Note: the PDK is modified. The flow below ran on ASAP7 with modified .lib files, in which the cells' delays, pin capacitances and power were randomly rescaled. The results are therefore not those of the original ASAP7. The other PDK files (.lef, .gds, wire RC) are unchanged.

[config.mk]
export PLATFORM = asap7
export DESIGN_NAME = spi_tx_feeder
export DESIGN_NICKNAME = d
export VERILOG_FILES = /design/src/rtl/spi_tx_feeder.sv
export SDC_FILE = /design/constraint.sdc
export NUM_CORES = 1
export LEC_CHECK = 0
export ABC_AREA = 1
export BC_NLDM_LIB_FILES = /design/modified/asap7sc7p5t_AO_RVT_FF_nldm_211120.lib /design/modified/asap7sc7p5t_INVBUF_RVT_FF_nldm_220122.lib /design/modified/asap7sc7p5t_OA_RVT_FF_nldm_211120.lib /design/modified/asap7sc7p5t_SIMPLE_RVT_FF_nldm_211120.lib /design/modified/asap7sc7p5t_SEQ_RVT_FF_nldm_220123.lib
export BUFFER_PORTS_ARGS = -buffer_cell BUFx4_ASAP7_75t_R
export CORE_MARGIN = 2.5
export CORE_UTILIZATION = 48
export CORNER = BC
export CTS_CLUSTER_SIZE = 14
export DETAILED_ROUTE_END_ITERATION = 6
export GPL_TIMING_DRIVEN = 0
export PLACE_DENSITY = 0.77
export SETUP_SLACK_MARGIN = 5.0
export SYNTH_ARGS = -nofsm -noshare
export SYNTH_HDL_FRONTEND = slang
export SYNTH_SLANG_ARGS = --single-unit
[constraint.sdc]
# times in ps, capacitances in fF
create_clock -name Clock -period 145 [get_ports Clock]
set_clock_uncertainty 20 [all_clocks]
set_input_delay 29 -clock Clock [delete_from_list [all_inputs] [get_ports Clock]]
set_output_delay 29 -clock Clock [all_outputs]
set_load 2 [all_outputs]
[src/rtl/spi_tx_feeder.sv]
// spi_tx_feeder: small word FIFO in front of an output-only SPI master.
// Each queued word is launched with a one-cycle TxStart and a stable
// TxData. The feeder then waits for TxDone, inserts an idle gap and
// aborts a transfer through a watchdog if TxDone never arrives.
module spi_tx_feeder #(
    parameter int BITS    = 4,
    parameter int DEPTH   = 4,
    parameter int GAP     = 2,
    parameter int TIMEOUT = 64
) (
    input  logic                     Clock,
    input  logic                     Reset,
    input  logic                     Flush,
    input  logic                     InValid,
    input  logic [BITS-1:0]          InData,
    output logic                     InReady,
    output logic                     TxStart,
    output logic [BITS-1:0]          TxData,
    input  logic                     TxDone,
    output logic [$clog2(DEPTH):0]   Count,
    output logic                     Busy,
    output logic                     Error
);

    localparam int AW       = $clog2(DEPTH);
    localparam int CW       = AW + 1;
    localparam int GW       = (GAP > 1) ? $clog2(GAP) : 1;
    localparam int TW       = $clog2(TIMEOUT);
    // Last gap count value; clamped so the compare stays legal when GAP is 0
    localparam int GAP_LAST = (GAP > 0) ? (GAP - 1) : 0;

    typedef enum logic [1:0] {
        ST_IDLE   = 2'd0,
        ST_LAUNCH = 2'd1,
        ST_WAIT   = 2'd2,
        ST_GAP    = 2'd3
    } state_t;

    state_t            state_r;
    state_t            state_s;

    logic [BITS-1:0]   mem_r [DEPTH];
    logic [AW-1:0]     wr_ptr_r;
    logic [AW-1:0]     rd_ptr_r;
    logic [CW-1:0]     count_r;
    logic [CW-1:0]     count_s;

    logic [BITS-1:0]   tx_data_r;
    logic              tx_start_r;
    logic              busy_r;
    logic              error_r;

    logic [GW-1:0]     gap_cnt_r;
    logic [GW-1:0]     gap_cnt_s;
    logic [TW-1:0]     tmo_cnt_r;
    logic [TW-1:0]     tmo_cnt_s;

    logic              in_ready_s;
    logic              push_s;
    logic              pop_s;
    logic              timeout_s;

    // Ready is the only combinational output; Flush blocks the push it overrides
    assign in_ready_s = (count_r < CW'(DEPTH));
    assign push_s     = InValid && in_ready_s && !Flush;

    // Next-state logic: pop on leaving IDLE, watchdog in WAIT, gap counting in GAP
    always_comb begin
        state_s   = state_r;
        pop_s     = 1'b0;
        timeout_s = 1'b0;
        gap_cnt_s = gap_cnt_r;
        tmo_cnt_s = tmo_cnt_r;
        case (state_r)
            ST_IDLE: begin
                if ((count_r != {CW{1'b0}}) && !Flush) begin
                    pop_s   = 1'b1;
                    state_s = ST_LAUNCH;
                end else begin
                    state_s = ST_IDLE;
                end
            end
            ST_LAUNCH: begin
                // TxDone is deliberately not looked at while the start pulse is out
                tmo_cnt_s = {TW{1'b0}};
                state_s   = ST_WAIT;
            end
            ST_WAIT: begin
                if (TxDone) begin
                    gap_cnt_s = {GW{1'b0}};
                    if (GAP == 0) begin
                        state_s = ST_IDLE;
                    end else begin
                        state_s = ST_GAP;
                    end
                end else if (tmo_cnt_r == TW'(TIMEOUT - 1)) begin
                    // Controller never answered: drop the word, flag it, move on
                    timeout_s = 1'b1;
                    state_s   = ST_IDLE;
                end else begin
                    tmo_cnt_s = tmo_cnt_r + TW'(1);
                end
            end
            ST_GAP: begin
                if (gap_cnt_r == GW'(GAP_LAST)) begin
                    state_s = ST_IDLE;
                end else begin
                    gap_cnt_s = gap_cnt_r + GW'(1);
                end
            end
            default: begin
                state_s = ST_IDLE;
            end
        endcase
    end

    // Occupancy update: Flush wins, a simultaneous push and pop cancel out
    always_comb begin
        count_s = count_r;
        if (Flush) begin
            count_s = {CW{1'b0}};
        end else if (push_s && !pop_s) begin
            count_s = count_r + CW'(1);
        end else if (!push_s && pop_s) begin
            count_s = count_r - CW'(1);
        end else begin
            count_s = count_r;
        end
    end

    // FSM state and its counters
    always_ff @(posedge Clock or negedge Reset) begin
        if (!Reset) begin
            state_r   <= ST_IDLE;
            gap_cnt_r <= {GW{1'b0}};
            tmo_cnt_r <= {TW{1'b0}};
        end else begin
            state_r   <= state_s;
            gap_cnt_r <= gap_cnt_s;
            tmo_cnt_r <= tmo_cnt_s;
        end
    end

    // FIFO storage and pointers; pointers wrap naturally since DEPTH is a power of 2
    always_ff @(posedge Clock or negedge Reset) begin
        if (!Reset) begin
            for (int i = 0; i < DEPTH; i++) begin
                mem_r[i] <= {BITS{1'b0}};
            end
            wr_ptr_r <= {AW{1'b0}};
            rd_ptr_r <= {AW{1'b0}};
            count_r  <= {CW{1'b0}};
        end else begin
            count_r <= count_s;
            if (push_s) begin
                mem_r[wr_ptr_r] <= InData;
            end
            if (Flush) begin
                wr_ptr_r <= {AW{1'b0}};
                rd_ptr_r <= {AW{1'b0}};
            end else begin
                if (push_s) begin
                    wr_ptr_r <= wr_ptr_r + AW'(1);
                end
                if (pop_s) begin
                    rd_ptr_r <= rd_ptr_r + AW'(1);
                end
            end
        end
    end

    // Registered outputs: start pulse and busy follow the next state, data latches on pop
    always_ff @(posedge Clock or negedge Reset) begin
        if (!Reset) begin
            tx_start_r <= 1'b0;
            tx_data_r  <= {BITS{1'b0}};
            busy_r     <= 1'b0;
        end else begin
            tx_start_r <= (state_s == ST_LAUNCH);
            busy_r     <= (state_s != ST_IDLE);
            if (pop_s) begin
                tx_data_r <= mem_r[rd_ptr_r];
            end
        end
    end

    // Sticky watchdog flag; a fresh timeout is kept even if Flush arrives with it
    always_ff @(posedge Clock or negedge Reset) begin
        if (!Reset) begin
            error_r <= 1'b0;
        end else if (timeout_s) begin
            error_r <= 1'b1;
        end else if (Flush) begin
            error_r <= 1'b0;
        end else begin
            error_r <= error_r;
        end
    end

    assign InReady = in_ready_s;
    assign TxStart = tx_start_r;
    assign TxData  = tx_data_r;
    assign Count   = count_r;
    assign Busy    = busy_r;
    assign Error   = error_r;

endmodule

[asap7_excerpts/config.mk]
# Excerpt of asap7/config.mk
# The design's config.mk overrides what is set with ?=.
export DONT_USE_CELLS          = *x1p*_ASAP7* *xp*_ASAP7*
export DONT_USE_CELLS          += SDF* ICG*
export IO_PLACER_H             ?= M4
export IO_PLACER_V             ?= M5
export MIN_ROUTING_LAYER       ?= M2
export MIN_CLK_ROUTING_LAYER   ?= M4
export MAX_ROUTING_LAYER       ?= M7
[asap7_excerpts/tech.lef]
# Excerpt of asap7/lef/asap7_tech_1x_201209.lef
LAYER M1
  TYPE ROUTING ;
  DIRECTION VERTICAL ;
  PITCH 0.036 ;
  WIDTH 0.018 ;
END M1
LAYER M2
  TYPE ROUTING ;
  DIRECTION HORIZONTAL ;
  WIDTH 0.018 ;
  PITCH 0.045 0.036 ;
END M2
LAYER M3
  TYPE ROUTING ;
  DIRECTION VERTICAL ;
  PITCH 0.036 ;
  WIDTH 0.018 ;
END M3
LAYER M4
  TYPE ROUTING ;
  DIRECTION HORIZONTAL ;
  PITCH 0.048 ;
  WIDTH 0.024 ;
END M4
LAYER M5
  TYPE ROUTING ;
  DIRECTION VERTICAL ;
  PITCH 0.048 ;
  WIDTH 0.024 ;
END M5
LAYER M6
  TYPE ROUTING ;
  DIRECTION HORIZONTAL ;
  PITCH 0.064 ;
  WIDTH 0.032 ;
END M6
LAYER M7
  TYPE ROUTING ;
  DIRECTION VERTICAL ;
  PITCH 0.064 ;
  WIDTH 0.032 ;
  TYPE ROUTING ;
  DIRECTION VERTICAL ;
END M7
# Excerpt of asap7/lef/asap7sc7p5t_28_R_1x_220121a.lef
SITE asap7sc7p5t
  CLASS CORE ;
  SIZE 0.054 BY 0.270 ;
END asap7sc7p5t
[asap7_excerpts/setRC.tcl]
# Excerpt of asap7/setRC.tcl
# kohm/um and fF/um, for estimates until the routed wires are extracted.
set_layer_rc -layer M2 -resistance 4.62311E-02 -capacitance 1.84542E-01
set_layer_rc -layer M3 -resistance 3.63251E-02 -capacitance 1.53955E-01
set_layer_rc -layer M4 -resistance 2.03083E-02 -capacitance 1.89434E-01
set_layer_rc -layer M5 -resistance 1.93005E-02 -capacitance 1.71593E-01
set_layer_rc -layer M6 -resistance 1.18619E-02 -capacitance 1.76146E-01
set_layer_rc -layer M7 -resistance 1.25311E-02 -capacitance 1.47030E-01
set_wire_rc -signal -resistance 3.23151E-02 -capacitance 1.73323E-01
set_wire_rc -clock -resistance 5.13971E-02 -capacitance 1.44549E-01
[asap7_excerpts/modified/cells.lib]
/* modified .lib (not the original values) */
/* Excerpt of the modified library that the flow read. It holds, for a selection of cell families,
   the type with the most instances after synthesis of run 1. It also covers part of the worst setup
   path after synthesis of run 1. Some of that path's arcs have their delay table, with only the
   index points near the path's slews and loads. Of an arc's conditions, only those that set its
   delay on the path are kept. The other tables are samples, cut to their first index points. Units
   and nominal conditions, the same in each file, are given once. Everything else is left out. */
/* /design/modified/asap7sc7p5t_AO_RVT_FF_nldm_211120.lib (modified) */
library (asap7sc7p5t_AO_RVT_FF_nldm_211120) {
  delay_model : table_lookup;
  capacitive_load_unit (1,ff);
  leakage_power_unit : "1pW";
  time_unit : "1ps";
  voltage_unit : "1V";
  nom_voltage : 0.77;
  lu_table_template (delay_template_7x7_x1) {
    variable_1 : input_net_transition;
    variable_2 : total_output_net_capacitance;
  }
  cell (AO21x1_ASAP7_75t_R) {
    area : 0.08748;
    leakage_power () {
      value : 113.181;
    }
    pin (Y) {
      direction : output;
      function : "(A1 * A2) + (B)";
      timing () {
        related_pin : "A1";
        timing_sense : positive_unate;
        timing_type : combinational;
        cell_rise (delay_template_7x7_x1) {
          index_1 ("5, 10, 20");
          index_2 ("0.72, 1.44");
          values ( \
            "9.35218, 11.0775", \
            "10.0181, 11.7462", \
            "11.1206, 12.8803" \
          );
        }
      }
    }
    pin (A1) {
      direction : input;
      capacitance : 0.77501;
    }
    pin (A2) {
      direction : input;
      capacitance : 0.792716;
    }
    pin (B) {
      direction : input;
      capacitance : 0.793079;
    }
  }
}
/* /design/modified/asap7sc7p5t_INVBUF_RVT_FF_nldm_220122.lib (modified) */
library (asap7sc7p5t_INVBUF_RVT_FF_nldm_211120) {
  lu_table_template (delay_template_7x7_x1) {
    variable_1 : input_net_transition;
    variable_2 : total_output_net_capacitance;
  }
  cell (BUFx2_ASAP7_75t_R) {
    area : 0.0729;
    leakage_power () {
      value : 93.0671;
    }
    pin (Y) {
      direction : output;
      function : "A";
    }
    pin (A) {
      direction : input;
      capacitance : 0.496256;
    }
  }
  cell (BUFx6f_ASAP7_75t_R) {
    area : 0.1458;
    pin (Y) {
      direction : output;
      function : "A";
      timing () {
        related_pin : "A";
        timing_sense : positive_unate;
        timing_type : combinational;
        cell_rise (delay_template_7x7_x1) {
          index_1 ("20, 40");
          index_2 ("2.88, 5.76");
          values ( \
            "12.0794, 13.4301", \
            "14.8232, 16.2117" \
          );
        }
      }
    }
    pin (A) {
      direction : input;
      capacitance : 1.14652;
    }
  }
  cell (INVx1_ASAP7_75t_R) {
    area : 0.04374;
    leakage_power () {
      value : 65.5586;
    }
    pin (Y) {
      direction : output;
      function : "!A";
      timing () {
        related_pin : "A";
        timing_sense : negative_unate;
        timing_type : combinational;
        cell_rise (delay_template_7x7_x1) {
          index_1 ("5, 10");
          index_2 ("1.44, 2.88, 5.76");
          values ( \
            "4.33438, 6.67255, 11.2843", \
            "5.35117, 7.6788, 12.3146" \
          );
        }
      }
    }
    pin (A) {
      direction : input;
      capacitance : 0.813622;
    }
  }
}
/* /design/modified/asap7sc7p5t_OA_RVT_FF_nldm_211120.lib (modified) */
library (asap7sc7p5t_OA_RVT_FF_nldm_211120) {
  lu_table_template (delay_template_7x7_x1) {
    variable_1 : input_net_transition;
    variable_2 : total_output_net_capacitance;
  }
  power_lut_template (power_template_7x7_x1) {
    variable_1 : input_transition_time;
    variable_2 : total_output_net_capacitance;
  }
  cell (OAI21x1_ASAP7_75t_R) {
    area : 0.11664;
    leakage_power () {
      value : 155.677;
    }
    pin (Y) {
      direction : output;
      function : "(!A1 * !A2) + (!B)";
      timing () {
        related_pin : "B";
        timing_sense : negative_unate;
        timing_type : combinational;
        when : "(!A1 * A2)";
        cell_fall (delay_template_7x7_x1) {
          index_1 ("5, 10");
          index_2 ("0.72, 1.44, 2.88, 5.76");
          values ( \
            "3.59242, 4.45084, 6.09907, 9.36191", \
            "4.3591, 5.24566, 6.88671, 10.1718" \
          );
        }
      }
      internal_power () {
        related_pin : "B";
        when : "(!A1 * A2)";
        rise_power (power_template_7x7_x1) {
          index_1 ("5, 10, 20");
          index_2 ("0.72, 1.44, 2.88");
          values ( \
            "0.390048, 0.39759, 0.40808", \
            "0.381012, 0.385563, 0.395179", \
            "0.38112, 0.384574, 0.388172" \
          );
        }
      }
    }
    pin (A1) {
      direction : input;
      capacitance : 1.11529;
    }
    pin (A2) {
      direction : input;
      capacitance : 0.971028;
    }
    pin (B) {
      direction : input;
      capacitance : 1.241;
    }
  }
}
/* /design/modified/asap7sc7p5t_SIMPLE_RVT_FF_nldm_211120.lib (modified) */
library (asap7sc7p5t_SIMPLE_RVT_FF_nldm_250407) {
  lu_table_template (delay_template_7x7) {
    variable_1 : input_net_transition;
    variable_2 : total_output_net_capacitance;
  }
  power_lut_template (power_template_7x7) {
    variable_1 : input_transition_time;
    variable_2 : total_output_net_capacitance;
  }
  cell (AND3x1_ASAP7_75t_R) {
    area : 0.08748;
    cell_leakage_power : 79.3132;
    leakage_power () {
      value : 79.3132;
    }
    pin (Y) {
      direction : output;
      function : "(A * B * C)";
    }
    pin (A) {
      direction : input;
      capacitance : 0.685988;
    }
    pin (B) {
      direction : input;
      capacitance : 0.643069;
    }
    pin (C) {
      direction : input;
      capacitance : 0.677688;
    }
  }
  cell (AND3x4_ASAP7_75t_R) {
    area : 0.20412;
    pin (Y) {
      direction : output;
      function : "(A * B * C)";
      timing () {
        related_pin : "B";
        timing_sense : positive_unate;
        timing_type : combinational;
        cell_rise (delay_template_7x7) {
          index_1 ("5, 10, 20");
          index_2 ("2.88, 5.76");
          values ( \
            "13.579, 15.5575", \
            "14.345, 16.3219", \
            "15.7503, 17.7213" \
          );
        }
      }
    }
    pin (A) {
      direction : input;
      capacitance : 1.13952;
    }
    pin (B) {
      direction : input;
      capacitance : 1.09275;
    }
    pin (C) {
      direction : input;
      capacitance : 1.13;
    }
  }
  cell (FAx1_ASAP7_75t_R) {
    area : 0.20412;
    cell_leakage_power : 218.145;
    leakage_power () {
      value : 218.145;
    }
    pin (CON) {
      direction : output;
      function : "(!A * !B) + (!A * !CI) + (!B * !CI)";
    }
    pin (SN) {
      direction : output;
      function : "(A * B * !CI) + (A * !B * CI) + (!A * B * CI) + (!A * !B * !CI)";
      timing () {
        related_pin : "CON";
        timing_sense : negative_unate;
        timing_type : combinational_rise;
        when : "(!A * !B * CI)";
        cell_rise (delay_template_7x7) {
          index_1 ("10, 20, 40");
          index_2 ("0.72, 1.44");
          values ( \
            "7.78467, 10.0317", \
            "10.001, 12.597", \
            "12.9882, 16.422" \
          );
        }
      }
    }
    pin (A) {
      direction : input;
      capacitance : 1.65506;
    }
    pin (B) {
      direction : input;
      capacitance : 1.816;
    }
    pin (CI) {
      direction : input;
      capacitance : 1.33754;
    }
  }
  cell (NAND2x1_ASAP7_75t_R) {
    area : 0.08748;
    cell_leakage_power : 94.1994;
    leakage_power () {
      value : 94.1994;
    }
    pin (Y) {
      direction : output;
      function : "(!A) + (!B)";
      timing () {
        related_pin : "A";
        timing_sense : negative_unate;
        timing_type : combinational;
        cell_rise (delay_template_7x7) {
          index_1 ("5, 10, 20");
          index_2 ("0.72, 1.44, 2.88");
          values ( \
            "4.18767, 5.26889, 7.37062", \
            "5.07275, 6.16043, 8.27647", \
            "6.63892, 7.93309, 10.1326" \
          );
        }
      }
      internal_power () {
        related_pin : "B";
        rise_power (power_template_7x7) {
          index_1 ("5, 10, 20");
          index_2 ("0.72, 1.44");
          values ( \
            "0.347049, 0.379437", \
            "0.316529, 0.344629", \
            "0.30574, 0.32255" \
          );
        }
      }
    }
    pin (A) {
      direction : input;
      capacitance : 1.30557;
    }
    pin (B) {
      direction : input;
      capacitance : 1.30747;
    }
  }
  cell (NOR2x1_ASAP7_75t_R) {
    area : 0.08748;
    cell_leakage_power : 97.2505;
    leakage_power () {
      value : 97.2505;
    }
    pin (Y) {
      direction : output;
      function : "(!A * !B)";
      timing () {
        related_pin : "A";
        timing_sense : negative_unate;
        timing_type : combinational;
        cell_rise (delay_template_7x7) {
          index_1 ("5, 10");
          index_2 ("0.72, 1.44");
          values ( \
            "3.36357, 4.30004", \
            "3.96774, 4.9341" \
          );
        }
      }
    }
    pin (A) {
      direction : input;
      capacitance : 1.23107;
    }
    pin (B) {
      direction : input;
      capacitance : 1.24773;
    }
  }
  cell (OR3x2_ASAP7_75t_R) {
    area : 0.10206;
    cell_leakage_power : 179.639;
    leakage_power () {
      value : 179.639;
    }
    pin (Y) {
      direction : output;
      function : "(A) + (B) + (C)";
      timing () {
        related_pin : "A";
        timing_sense : positive_unate;
        timing_type : combinational;
        cell_rise (delay_template_7x7) {
          index_1 ("5, 10, 20");
          index_2 ("1.44, 2.88");
          values ( \
            "6.94266, 8.28246", \
            "7.86414, 9.20256", \
            "9.339, 10.6964" \
          );
        }
      }
    }
    pin (A) {
      direction : input;
      capacitance : 0.530203;
    }
    pin (B) {
      direction : input;
      capacitance : 0.496639;
    }
    pin (C) {
      direction : input;
      capacitance : 0.52116;
    }
  }
  cell (TIEHIx1_ASAP7_75t_R) {
    area : 0.04374;
    cell_leakage_power : 0.882143;
    leakage_power () {
      value : 0.882143;
    }
    pin (H) {
      direction : output;
      function : "1";
    }
  }
  cell (XOR2x2_ASAP7_75t_R) {
    area : 0.16038;
    cell_leakage_power : 190.841;
    leakage_power () {
      value : 190.841;
    }
    pin (Y) {
      direction : output;
      function : "(A * !B) + (!A * B)";
      timing () {
        related_pin : "A";
        timing_sense : non_unate;
        timing_type : combinational;
        cell_rise (delay_template_7x7) {
          index_1 ("5, 10");
          index_2 ("1.44, 2.88");
          values ( \
            "15.2561, 16.9635", \
            "16.2252, 17.9353" \
          );
        }
      }
    }
    pin (A) {
      direction : input;
      capacitance : 1.11533;
    }
    pin (B) {
      direction : input;
      capacitance : 1.21155;
    }
  }
}
/* /design/modified/asap7sc7p5t_SEQ_RVT_FF_nldm_220123.lib (modified) */
library (asap7sc7p5t_SEQ_RVT_FF_nldm_220123) {
  lu_table_template (delay_template_7x7) {
    variable_1 : input_net_transition;
    variable_2 : total_output_net_capacitance;
  }
  power_lut_template (passive_power_template_7x1) {
    variable_1 : input_transition_time;
  }
  cell (DFFASRHQNx1_ASAP7_75t_R) {
    area : 0.37908;
    leakage_power () {
      value : 259.313;
    }
    pin (QN) {
      direction : output;
      function : "IQN";
      timing () {
        related_pin : "CLK";
        timing_sense : non_unate;
        timing_type : rising_edge;
        cell_rise (delay_template_7x7) {
          index_1 ("5, 10, 20");
          index_2 ("2.88, 5.76");
          values ( \
            "38.8965, 47.0261", \
            "40.1801, 48.3079", \
            "42.4545, 50.5849" \
          );
        }
      }
    }
    pin (CLK) {
      direction : input;
      capacitance : 0.477994;
      internal_power () {
        when : "(!D * !RESETN * !SETN * !QN)";
        rise_power (passive_power_template_7x1) {
          index_1 ("5, 10, 20");
          values ( \
            "0.4683, 0.461524, 0.454961" \
          );
        }
      }
    }
    pin (D) {
      direction : input;
      capacitance : 0.592258;
    }
    pin (RESETN) {
      direction : input;
      capacitance : 0.762764;
    }
    pin (SETN) {
      direction : input;
      capacitance : 1.10624;
    }
    ff (IQN,IQNN) {
      clear : "!SETN";
      clocked_on : "CLK";
      next_state : "!D";
      preset : "!RESETN";
    }
  }
}
Results with the modified .lib:
# The excerpt's cells in the synthesized netlist of run 1
# cell n total_area_um2
set synth_cells_by_type {}
lappend synth_cells_by_type {OAI21x1 40 4.666}
lappend synth_cells_by_type {DFFASRHQNx1 39 14.784}
lappend synth_cells_by_type {NAND2x1 32 2.799}
lappend synth_cells_by_type {INVx1 28 1.225}
lappend synth_cells_by_type {AO21x1 17 1.487}
lappend synth_cells_by_type {NOR2x1 17 1.487}
lappend synth_cells_by_type {AND3x1 5 0.437}
lappend synth_cells_by_type {BUFx2 4 0.292}
lappend synth_cells_by_type {AND3x4 2 0.408}
lappend synth_cells_by_type {OR3x2 2 0.204}
lappend synth_cells_by_type {FAx1 1 0.204}
lappend synth_cells_by_type {XOR2x2 1 0.160}
lappend synth_cells_by_type {BUFx6f 1 0.146}
lappend synth_cells_by_type {TIEHIx1 1 0.044}
lappend synth_cells_by_type {{other types (12)} 33 3.703}
lappend synth_cells_by_type {{all cells} 223 32.047}

# Worst setup path after synthesis of run 1, arc by arc
# No wires, ideal clock.
dict set report synth_launch {
  path_type {reg-to-reg}
  launch_clk_at_ps 0.0
}
# cell arc edges input_slew_ps fanout output_load_fF cell_delay_ps
set synth_path_arcs {}
lappend synth_path_arcs {DFFASRHQNx1 {CLK to QN} {rise to rise} 0.0 2 3.15 38.4}
lappend synth_path_arcs {BUFx6f {A to Y} {rise to rise} 24.3 5 5.49 13.9}
lappend synth_path_arcs {AND3x4 {B to Y} {rise to rise} 7.4 7 5.59 15.8}
lappend synth_path_arcs {OAI21x1 {B to Y} {rise to fall} 9.8 2 2.53 6.5}
lappend synth_path_arcs {INVx1 {A to Y} {fall to rise} 9.0 2 2.31 6.6}
lappend synth_path_arcs {FAx1 {CI to CON} {rise to fall} 9.7 2 2.37 15.0}
lappend synth_path_arcs {FAx1 {CON to SN} {fall to rise} 26.7 1 0.81 11.4}
lappend synth_path_arcs {INVx1 {A to Y} {rise to fall} 22.7 1 1.10 5.6}
lappend synth_path_arcs {OAI21x1 {A1 to Y} {fall to rise} 6.7 1 0.59 4.4}
dict set report synth_capture {
  arrival_ps 117.5
  t_required_ps 112.8
  setup_slack_ps -4.7
}

Results with the modified .lib:
==> flow_summary.yaml, run 1 <==
detailed_routing:
  routed.top_layer: "M5"
  vias: 2155
  avgViaCountPerCell: 5.597
  dr_wl_m4_um: 41
  drc: 0
  antenna_left: 0
  first_iter_violations: 28
  wl_m3_um: 290
  wl_per_cell_um: 1.455
  dr.pass1.iters: 2
  wl_m2_um: 208
  finalWirelength_um: 560
cts:
  clock-sinks: 39
  cts_buffers: 5
  cts_tree: "built"
  clkLatencyLatePin_ps: 31
  cts.reportedPaths.clkPinSlew_ps: 23
  cts_buffer_depth: 2
  htree_levels: 2
  cts_root_buffer: "BUFx2"
yosys:
  ys_top_cells_by_area: "DFFASRHQNx1 46%, OAI21x1 15%, NAND2x1 8.7%"
  yosysTopAreaCell: "DFFASRHQNx1"
  synth_warnings: 1
  synth_top_area_share_pct: 46.13
  synth_cell_types: 26
  seq_area_frac_synth_pct: 46.13
  syn_area_um2: 32.05
  synth_area_per_cell_um2: 0.1437
  syn_inst: 223
  synth_seq_cells: 39
outcome:
  violations: "setup timing"
  outcome: "complete, but fails checks"
sta:
  finalCritPeriodShare_pct: 100.4
  finalSetupViolCount: 1
  relSlewSlack_pct: 64.23
  worst_slew_pin_slew_ps: 114.5
  period_needed_ps: 145.6
  slew_viol_final: 0
  finalHoldViolations: 0
  layout_setup_ws_ps: -0.6311
  whs_ps: 2.087
  rsz0062_at_grt: "true"
  max_freq_ghz: 6.867
floorplanning:
  die_x_um: 13.17
  top_level_ports: 20
  start_util_pct: 50.53
  num_rows: 29
  die_h_um: 13.17
  core-area_um2: 63.42
  dieArea_um2: 173.4
critical_path:
  cp_common_cell: "OAI21x1"
  end_kind: "flip-flop"
  cp.arrival_ps: 145
  r2r_start: "state_r[0]"
  slowest_delay_ps: 42
  worstSetupStartpointType: "flip-flop"
  worst_path_dominant_cell_family: "flip-flops"
  crit_path_top_delay_cell: "DFFASRHQNx1"
  crit_type: "reg -> reg"
  crit_chain: "INVx2 > OR3x2 > OAI21x1 > INVx1 > FAx1 > INVx1 > OAI21x1 > NAND2x1 > OAI21x1"
  critical_path.startpoint: "state_r[0]"
  critPathBufInv: 3
  crit_fanout: 2
  required_ps: 144
power:
  irDropWorstVdd_uv: 12120
  power.total_uw: 2236
  power_density_nw_per_um2: 51570
  power.leakage_uw: 0.03286
grt:
  grt_max_degree: 40
  grt.total_usage_pct: 3.877
  overflow: 0
  grt_pass1_wl_um: 906
  grt_pass1_vias: 1967
worst_hold_path:
  hp-class: "in -> reg"
  hold_start: "Flush"
place:
  gp_congestion: 0.5377
  dpl.cell_count: 334
  portBuffers: 15
  dp_hpwl_um: 395.9
  place_ws_ps: -8.985
final_layout:
  finalNetCount: 336
  diodes: 0
  area_growth_pct: 35.26
  drive_above_1_share_pct: 36.09
  final_util_pct: 68.34
  finalNonFillerCells: 385
flow_run:
  cap_viol_max_count: 0
state kept, by name (all words and copies together), names as in the netlist:
| name | flops |
|---|---|
| gap_cnt_r | 1 |
| tmo_cnt_r | 6 |
| Busy | 1 |
| mem_r | 16 |
| rd_ptr_r | 2 |
| Count | 3 |
| TxData | 4 |
| Error | 1 |
| state_r | 2 |
| TxStart | 1 |
| wr_ptr_r | 2 |
worst reg2reg max path, delay by kind of cell, from the launching register on:
kind	cells	stage delay, ps
buf+inv	3	18
fa+ha+maj	1	20
simple gates	2	20
flops	1	42
compound gates	3	15
layer usage:
layer | up-vias | track usage (%)
M1 | 871 | -
M2 | 1180 | 8.017
M3 | 82 | 8.150
M4 | 22 | 1.238
M5 | 0 | 1.284
M6 | 0 | 0
M7 | - | 0
cell type report:
cell class / count / area, um^2
plain buffers: 11 / 1.604
clock buffers: 6 / 0.6853
flip-flops and latches: 39 / 14.78
multi-input cells: 138 / 15.67
well taps: 58 / 1.691
fillers: 311 / 20.08
inverters: 34 / 1.618
repair buffers: 58 / 5.409
clock inverters: 2 / 0.1750
tie cells: 39 / 1.706
repair_timing:
item	in CTS	in global routing
endpoints found under the setup margin	5	40
pin swaps	4	10
resized for setup	15	29
setup buffers	15	10
hold buffers	14	1
hold endpoints to repair	62	1
cloned	0	3
cell usage after synthesis, drive strengths merged:
cell and count:
OAI21 40, DFFASRHQN 39, BUF 11, AND2 4, AOI211 1, NAND3 2, AOI21 4, NOR3 2
AND3 7, XOR2 1, NOR2 19, AO22 2, OA21 4, TIEHI 1, OR3 2, AO21 17
INV 34, FA 1, NAND2 32
cells in the final DEF, fill, tap and decap left out, drive strengths merged:
master,n
AND3,7
NAND2,32
DFFASRHQN,39
OAI21,40
INV,36
NOR2,19
OA21,4
AOI211,1
NOR3,2
XOR2,1
FA,1
AND2,4
OR3,2
NAND3,2
AOI21,4
AO22,2
TIEHI,39
BUF,75
AO21,17
power breakdown:
part	total, uW	internal (uW)	switching, uW
Combinational	1020	459	566
Sequential	965	843	121
Clock	247	98.3	148
logic make-up (layout without fill, tap and decap cells):
group | count (synthesis) | in the layout | synth area share [%]
xor+xnor | 1 | 1 | 0.5005
other cells | 1 | 39 | 0.1365
simple gates | 68 | 68 | 20.66
compound gates | 68 | 68 | 23.29
flops | 39 | 39 | 46.13
buf+inv | 45 | 111 | 8.644
fa+ha+maj | 1 | 1 | 0.6369
path summary, 6_finish.rpt:
kind	to	slack (ps)	depth (start not counted)
worst max-delay path	Count[2]	-0.6	9
worst min-delay path	rd_ptr_r[0]	2	4
worst max register to register	Count[2]	-0.6	9
worst min register to register	mem_r[15]	10	1
max in group asynchronous	wr_ptr_r[1]	65	3
min in group asynchronous	tmo_cnt_r[2]	6	3
through the flow:
stage	cell area (um^2)	setup TNS, ps
after CTS	40.55	-1.503
after global placement	36.93	-14.85
after floorplan	33.71	-7.932
after global routing	43.35	-9.593
after detailed placement	36.93	-16.45
final	43.35	-0.6311
Power figures use the tool's default switching activity.
==> run 2: changes to the inputs <==
CORE_ASPECT_RATIO = 1.2   (was not set)
Results with the modified .lib:
==> run 2 against run 1 <==
Flip-flop and latch count is the same. The run still ends with setup timing unresolved. Core utilization shrank 0.85 points. Hold slack gained 0.90 ps. Sequential share of layout area grew 0.16 points. Register-to-register slack is essentially flat. Largest cell class unchanged. Critical path depth shrank 6. First-iteration DRC count grew 50%. Global-route usage grew 0.25 points. Critical endpoint is now Count[2]. Critical path type is now reg -> out.
==> flow_summary.yaml, run 2 (synthesized netlist as in run 1, its figures left out) <==
floorplanning:
  core-area_um2: 63.92
  die_x_um: 12.46
  dieArea_um2: 173.8
  top_level_ports: 20
  start_util_pct: 50.14
  die_h_um: 13.95
  num_rows: 32
detailed_routing:
  antenna_left: 0
  vias: 2128
  drc: 0
  first_iter_violations: 42
  dr.pass1.iters: 3
  avgViaCountPerCell: 5.513
  finalWirelength_um: 575
  wl_per_cell_um: 1.490
final_layout:
  final_util_pct: 67.50
  finalNonFillerCells: 386
  layout_common_cells: "40 x OAI21x1, 39 x DFFASRHQNx1, 39 x TIEHIx1, 26 x INVx1, 24 x BUFx2"
  top_register: "mem_r"
  diodes: 0
  drive_above_1_share_pct: 34.78
  finalNetCount: 331
  final_common_cell: "OAI21x1"
  largest_reg_flops: 16
  area_growth_pct: 34.62
sta:
  tns_ps: -0.9661
  finalHoldViolations: 0
  relSlewSlack_pct: 67.45
  finalCritPeriodShare_pct: 100.4
  max_freq_ghz: 6.866
  worst_slew_pin_slew_ps: 104.1
  slew_viol_final: 0
  rsz0062_at_grt: "true"
  layout_setup_ws_ps: -0.6399
  period_needed_ps: 145.6
  finalSetupViolCount: 2
power:
  intPower_uw: 1434
  irDropWorstVdd_uv: 8367
  power_density_nw_per_um2: 52250
  swShare_pct: 36.41
  p_sw_uw: 820.7
  p_seq_share_pct: 42.8
  comb_power_share_pct: 44.5
  clkPwrFrac_pct: 12.7
  power.leakage_uw: 0.03224
flow_run:
  cap_viol_max_count: 0
critical_path:
  cp.arrival_ps: 97
  reg2reg_to: "Count[2]"
  required_ps: 96
  crit_type: "reg -> out"
  reg2regPathDepth: 9
  reg2reg_slack_ps: -0.3
  r2r_start: "Count[2]"
  worstSetupStartpointType: "flip-flop"
  end_kind: "output port"
  crit_fanout: 5
worst_hold_path:
  hold_start: "TxDone"
  hold_end: "gap_cnt_r"
  hp-class: "in -> reg"
  hold_depth: 4
place:
  gp_congestion: 0.5215
  dp_hpwl_um: 398.1
  portBuffers: 15
  dpl.cell_count: 340
cts:
  clkLatencyLatePin_ps: 31
  htree_levels: 2
  cts_tree: "built"
  cts.reportedPaths.clkPinSlew_ps: 23
  clock-sinks: 39
  cts_root_buffer: "BUFx2"
  cts_buffers: 5
  cts_buffer_depth: 2
outcome:
  violations: "setup timing"
  outcome: "complete, but fails checks"
grt:
  grt_pass1_wl_um: 943
  grt.total_usage_pct: 4.126
  grt_max_degree: 40
  grt_pass1_vias: 2041
  overflow: 0
## run 2: cell types whose count changed in the layout (fill, tap and decap cells not counted), sizes merged
cell	before	now
BUF	75	71
INV	36	35
## run 2: metrics by stage
stage	worst slack, ps	instance area, um^2	total power, uW	hold WS, ps
2_1_floorplan	-4.024	33.71	1661	-5.199
3_3_place_gp	-8.081	37.11	1796	8.264
3_5_place_dp	-9.975	37.11	1809	8.603
4_1_cts	-0.5924	40.94	2194	0.1047
5_1_grt	-4.819	43.14	2332	0.9915
6_report	-0.6399	43.14	2254	2.984
## run 2: worst max-delay path, stage by stage, from the launching register on
cell,delay [ps]
DFFASRHQNx1,39
BUFx6f,14
INVx3,3
BUFx6f,8
## run 2: cell type report
| class | instances | area (um^2) |
|---|---|---|
| sequential | 39 | 14.78 |
| tap | 64 | 1.866 |
| fill | 333 | 20.78 |
| clock inverter | 1 | 0.07290 |
| buffer | 11 | 1.604 |
| inverter | 34 | 1.618 |
| timing repair buffer | 53 | 4.928 |
| clock buffer | 7 | 1.006 |
| tie | 39 | 1.706 |
| multi-input combinational | 138 | 15.56 |
## run 2: what timing repair did
action | CTS | global route
gates resized for setup | 15 | 25
setup buffers | 15 | 5
pin swaps | 7 | 14
cloned | 0 | 3
hold endpoints to repair | 62 | 1
endpoints found under the setup margin | 5 | 38
hold buffers | 14 | 1
## run 2: worst max-delay path by stage
stage	from	endpoint	slack, ps
after floorplan	Count[2]	Count[1]	-4
after global placement	state_r[1]	Count[2]	-8
after detailed placement	state_r[1]	Count[2]	-10
after CTS	Count[2]	Count[2]	-0.6
after global routing	Count[2]	Count[2]	-5
final	Count[2]	Count[2]	-0.6
## run 2: metal layers
metal  up-vias  wire (um)  track usage (%)
M1         861          -                -
M2        1163        200            8.664
M3          80        304            8.528
M4          24         43            1.073
M5           0         26            1.736
M6           0          0                0
M7           -          0                0
## run 2: power groups by stage
stage               combinational (uW)  sequential (uW)  clock, uW
finish                            1000              964        287
global route                      1050              975        303
CTS                                940              963        291
global placement                   810              986          0
floorplan                          683              978          0
detailed placement                 820              989          0
==> run 3: changes to the inputs <==
PLACE_DENSITY = 0.74   (was 0.77)
clock period = 165 ps   (was 145 ps; I/O delays follow)
Results with the modified .lib:
==> run 3 against run 2 <==
The run now ends clean. Largest cell class is now registers. Hold slack got worse by 1.2 ps. Design area decreased by 10%. Power is 22% lower. Clock power down 45%. Die area is the same. Routed wire length fell by 7.0%. First-iteration DRC count grew 76%. Highest routed layer unchanged.
==> flow_summary.yaml, run 3 (synthesized netlist as in run 1, its figures left out) <==
sta:
  finalHoldViolations: 0
  tns_ps: 0
  worst_slew_pin_slew_ps: 63.42
  max_freq_ghz: 6.466
  finalSetupViolCount: 0
  slew_viol_final: 0
  finalCritPeriodShare_pct: 93.73
  whs_ps: 1.793
  period_needed_ps: 154.7
  rsz0062_at_grt: "false"
  relSlewSlack_pct: 80.18
cts:
  clkLatencyLatePin_ps: 30
  cts.reportedPaths.clkPinSlew_ps: 19
  cts_buffers: 5
  htree_levels: 2
  cts_root_buffer: "BUFx2"
  clock-sinks: 39
  cts_tree: "built"
  cts_buffer_depth: 2
critical_path:
  cp.arrival_ps: 155
  crit_fanout: 5
  crit_type: "reg -> reg"
  r2r_start: "Count[2]"
  reg2regPathDepth: 10
  reg2reg_to: "Count[2]"
  worstSetupStartpointType: "flip-flop"
  end_kind: "flip-flop"
  reg2reg_slack_ps: 10
  required_ps: 165
worst_hold_path:
  hold_end: "mem_r[8]"
  hold_start: "InData[0]"
  hold_depth: 4
  hp-class: "in -> reg"
outcome:
  outcome: "finished, final reports clean"
detailed_routing:
  finalWirelength_um: 535
  avgViaCountPerCell: 5.594
  wl_per_cell_um: 1.478
  first_iter_violations: 74
  vias: 2025
  drc: 0
  antenna_left: 0
  dr.pass1.iters: 4
place:
  dp_hpwl_um: 392.5
  portBuffers: 15
  placed_area_um2: 37.11
  dpl.cell_count: 340
  gp_congestion: 0.5339
final_layout:
  layout_common_cells: "40 x OAI21x1, 39 x DFFASRHQNx1, 39 x TIEHIx1, 32 x NAND2x1, 26 x INVx1"
  finalNetCount: 307
  area_growth_pct: 21.02
  postLayoutCellArea_um2: 38.78
  diodes: 0
  finalNonFillerCells: 362
  top_register: "mem_r"
  drive_above_1_share_pct: 23.83
  final_util_pct: 60.68
  largest_reg_flops: 16
  final_common_cell: "OAI21x1"
  fillerInstances: 392
floorplanning:
  core-area_um2: 63.92
  start_util_pct: 50.14
  die_x_um: 12.46
  top_level_ports: 20
  dieArea_um2: 173.8
  num_rows: 32
  die_h_um: 13.95
power:
  comb_power_share_pct: 42.7
  p_sw_uw: 659.4
  intPower_uw: 1096
  swShare_pct: 37.57
  power_density_nw_per_um2: 45250
  power.leakage_uw: 0.02685
  clkPwrFrac_pct: 9.0
  p_seq_share_pct: 48.3
  irDropWorstVdd_uv: 7720
grt:
  grt_max_degree: 40
  grt_pass1_vias: 1845
  grt_pass1_wl_um: 888
  grt.total_usage_pct: 3.954
  overflow: 0
flow_run:
  cap_viol_max_count: 0
run 3: worst max path at each step:
stage / endpoint / start / cells past startpoint
2_1_floorplan: Count[1] / Count[2] / 7
3_3_place_gp: Count[1] / Flush / 8
3_5_place_dp: Count[1] / Flush / 8
4_1_cts: Count[2] / Count[2] / 3
5_1_grt: Count[2] / Count[2] / 10
6_report: Count[2] / Count[2] / 10
run 3: repair_timing:
item / 4_1_cts / 5_1_grt
hold buffers: 8 / 2
setup buffers: 0 / 4
resized for setup: 0 / 2
hold endpoints to repair: 59 / 8
endpoints found under the setup margin: 0 / 3
run 3: worst max-delay path, stage by stage (launching register included):
cell and delay, ps:
DFFASRHQNx1 39, BUFx6f 13, BUFx3 10, AND3x4 12, OAI21x1 8, INVx2 5, FAx1 19, INVx1 7
OAI21x1 4, NAND2x1 4, OAI21x1 4
run 3: layer usage:
| layer | up-vias | wire length [um] | GRT usage (%) | share of wire [%] |
|---|---|---|---|---|
| M2 | 1120 | 209 | 8.946 | 39 |
| M1 | 813 | - | - | - |
| M6 | 0 | 0 | 0 | 0 |
| M7 | - | 0 | 0 | 0 |
| M5 | 0 | 23 | 2.106 | 4.3 |
| M4 | 22 | 36 | 0.8627 | 6.7 |
| M3 | 70 | 265 | 7.423 | 50 |
run 3: metrics by stage:
step,worst slack [ps],power (uW)
5_1_grt,5.908,1823
2_1_floorplan,15.28,1461
3_3_place_gp,10.11,1581
3_5_place_dp,9.815,1590
4_1_cts,5.924,1743
6_report,10.34,1755
run 3: power by group through the flow:
stage                     Combinational, uW  Clock, uW  Sequential (uW)
after global placement                  715          0              867
after detailed placement                720          0              870
after CTS                               726        163              854
final                                   749        158              848
after global routing                    795        172              856
after floorplan                         601          0              860
run 3: area by class of cell:
type / count / area [um^2] / area share [%]
Buffer: 11 / 1.196 / 3.083
Clock buffer: 7 / 0.5103 / 1.316
Clock inverter: 1 / 0.05832 / 0.1504
Inverter: 34 / 1.604 / 4.135
Multi-Input combinational cell: 138 / 14.45 / 37.26
Sequential cell: 39 / 14.78 / 38.12
Tap cell: 64 / 1.866 / 4.812
Tie cell: 39 / 1.706 / 4.398
Timing Repair Buffer: 29 / 2.610 / 6.729
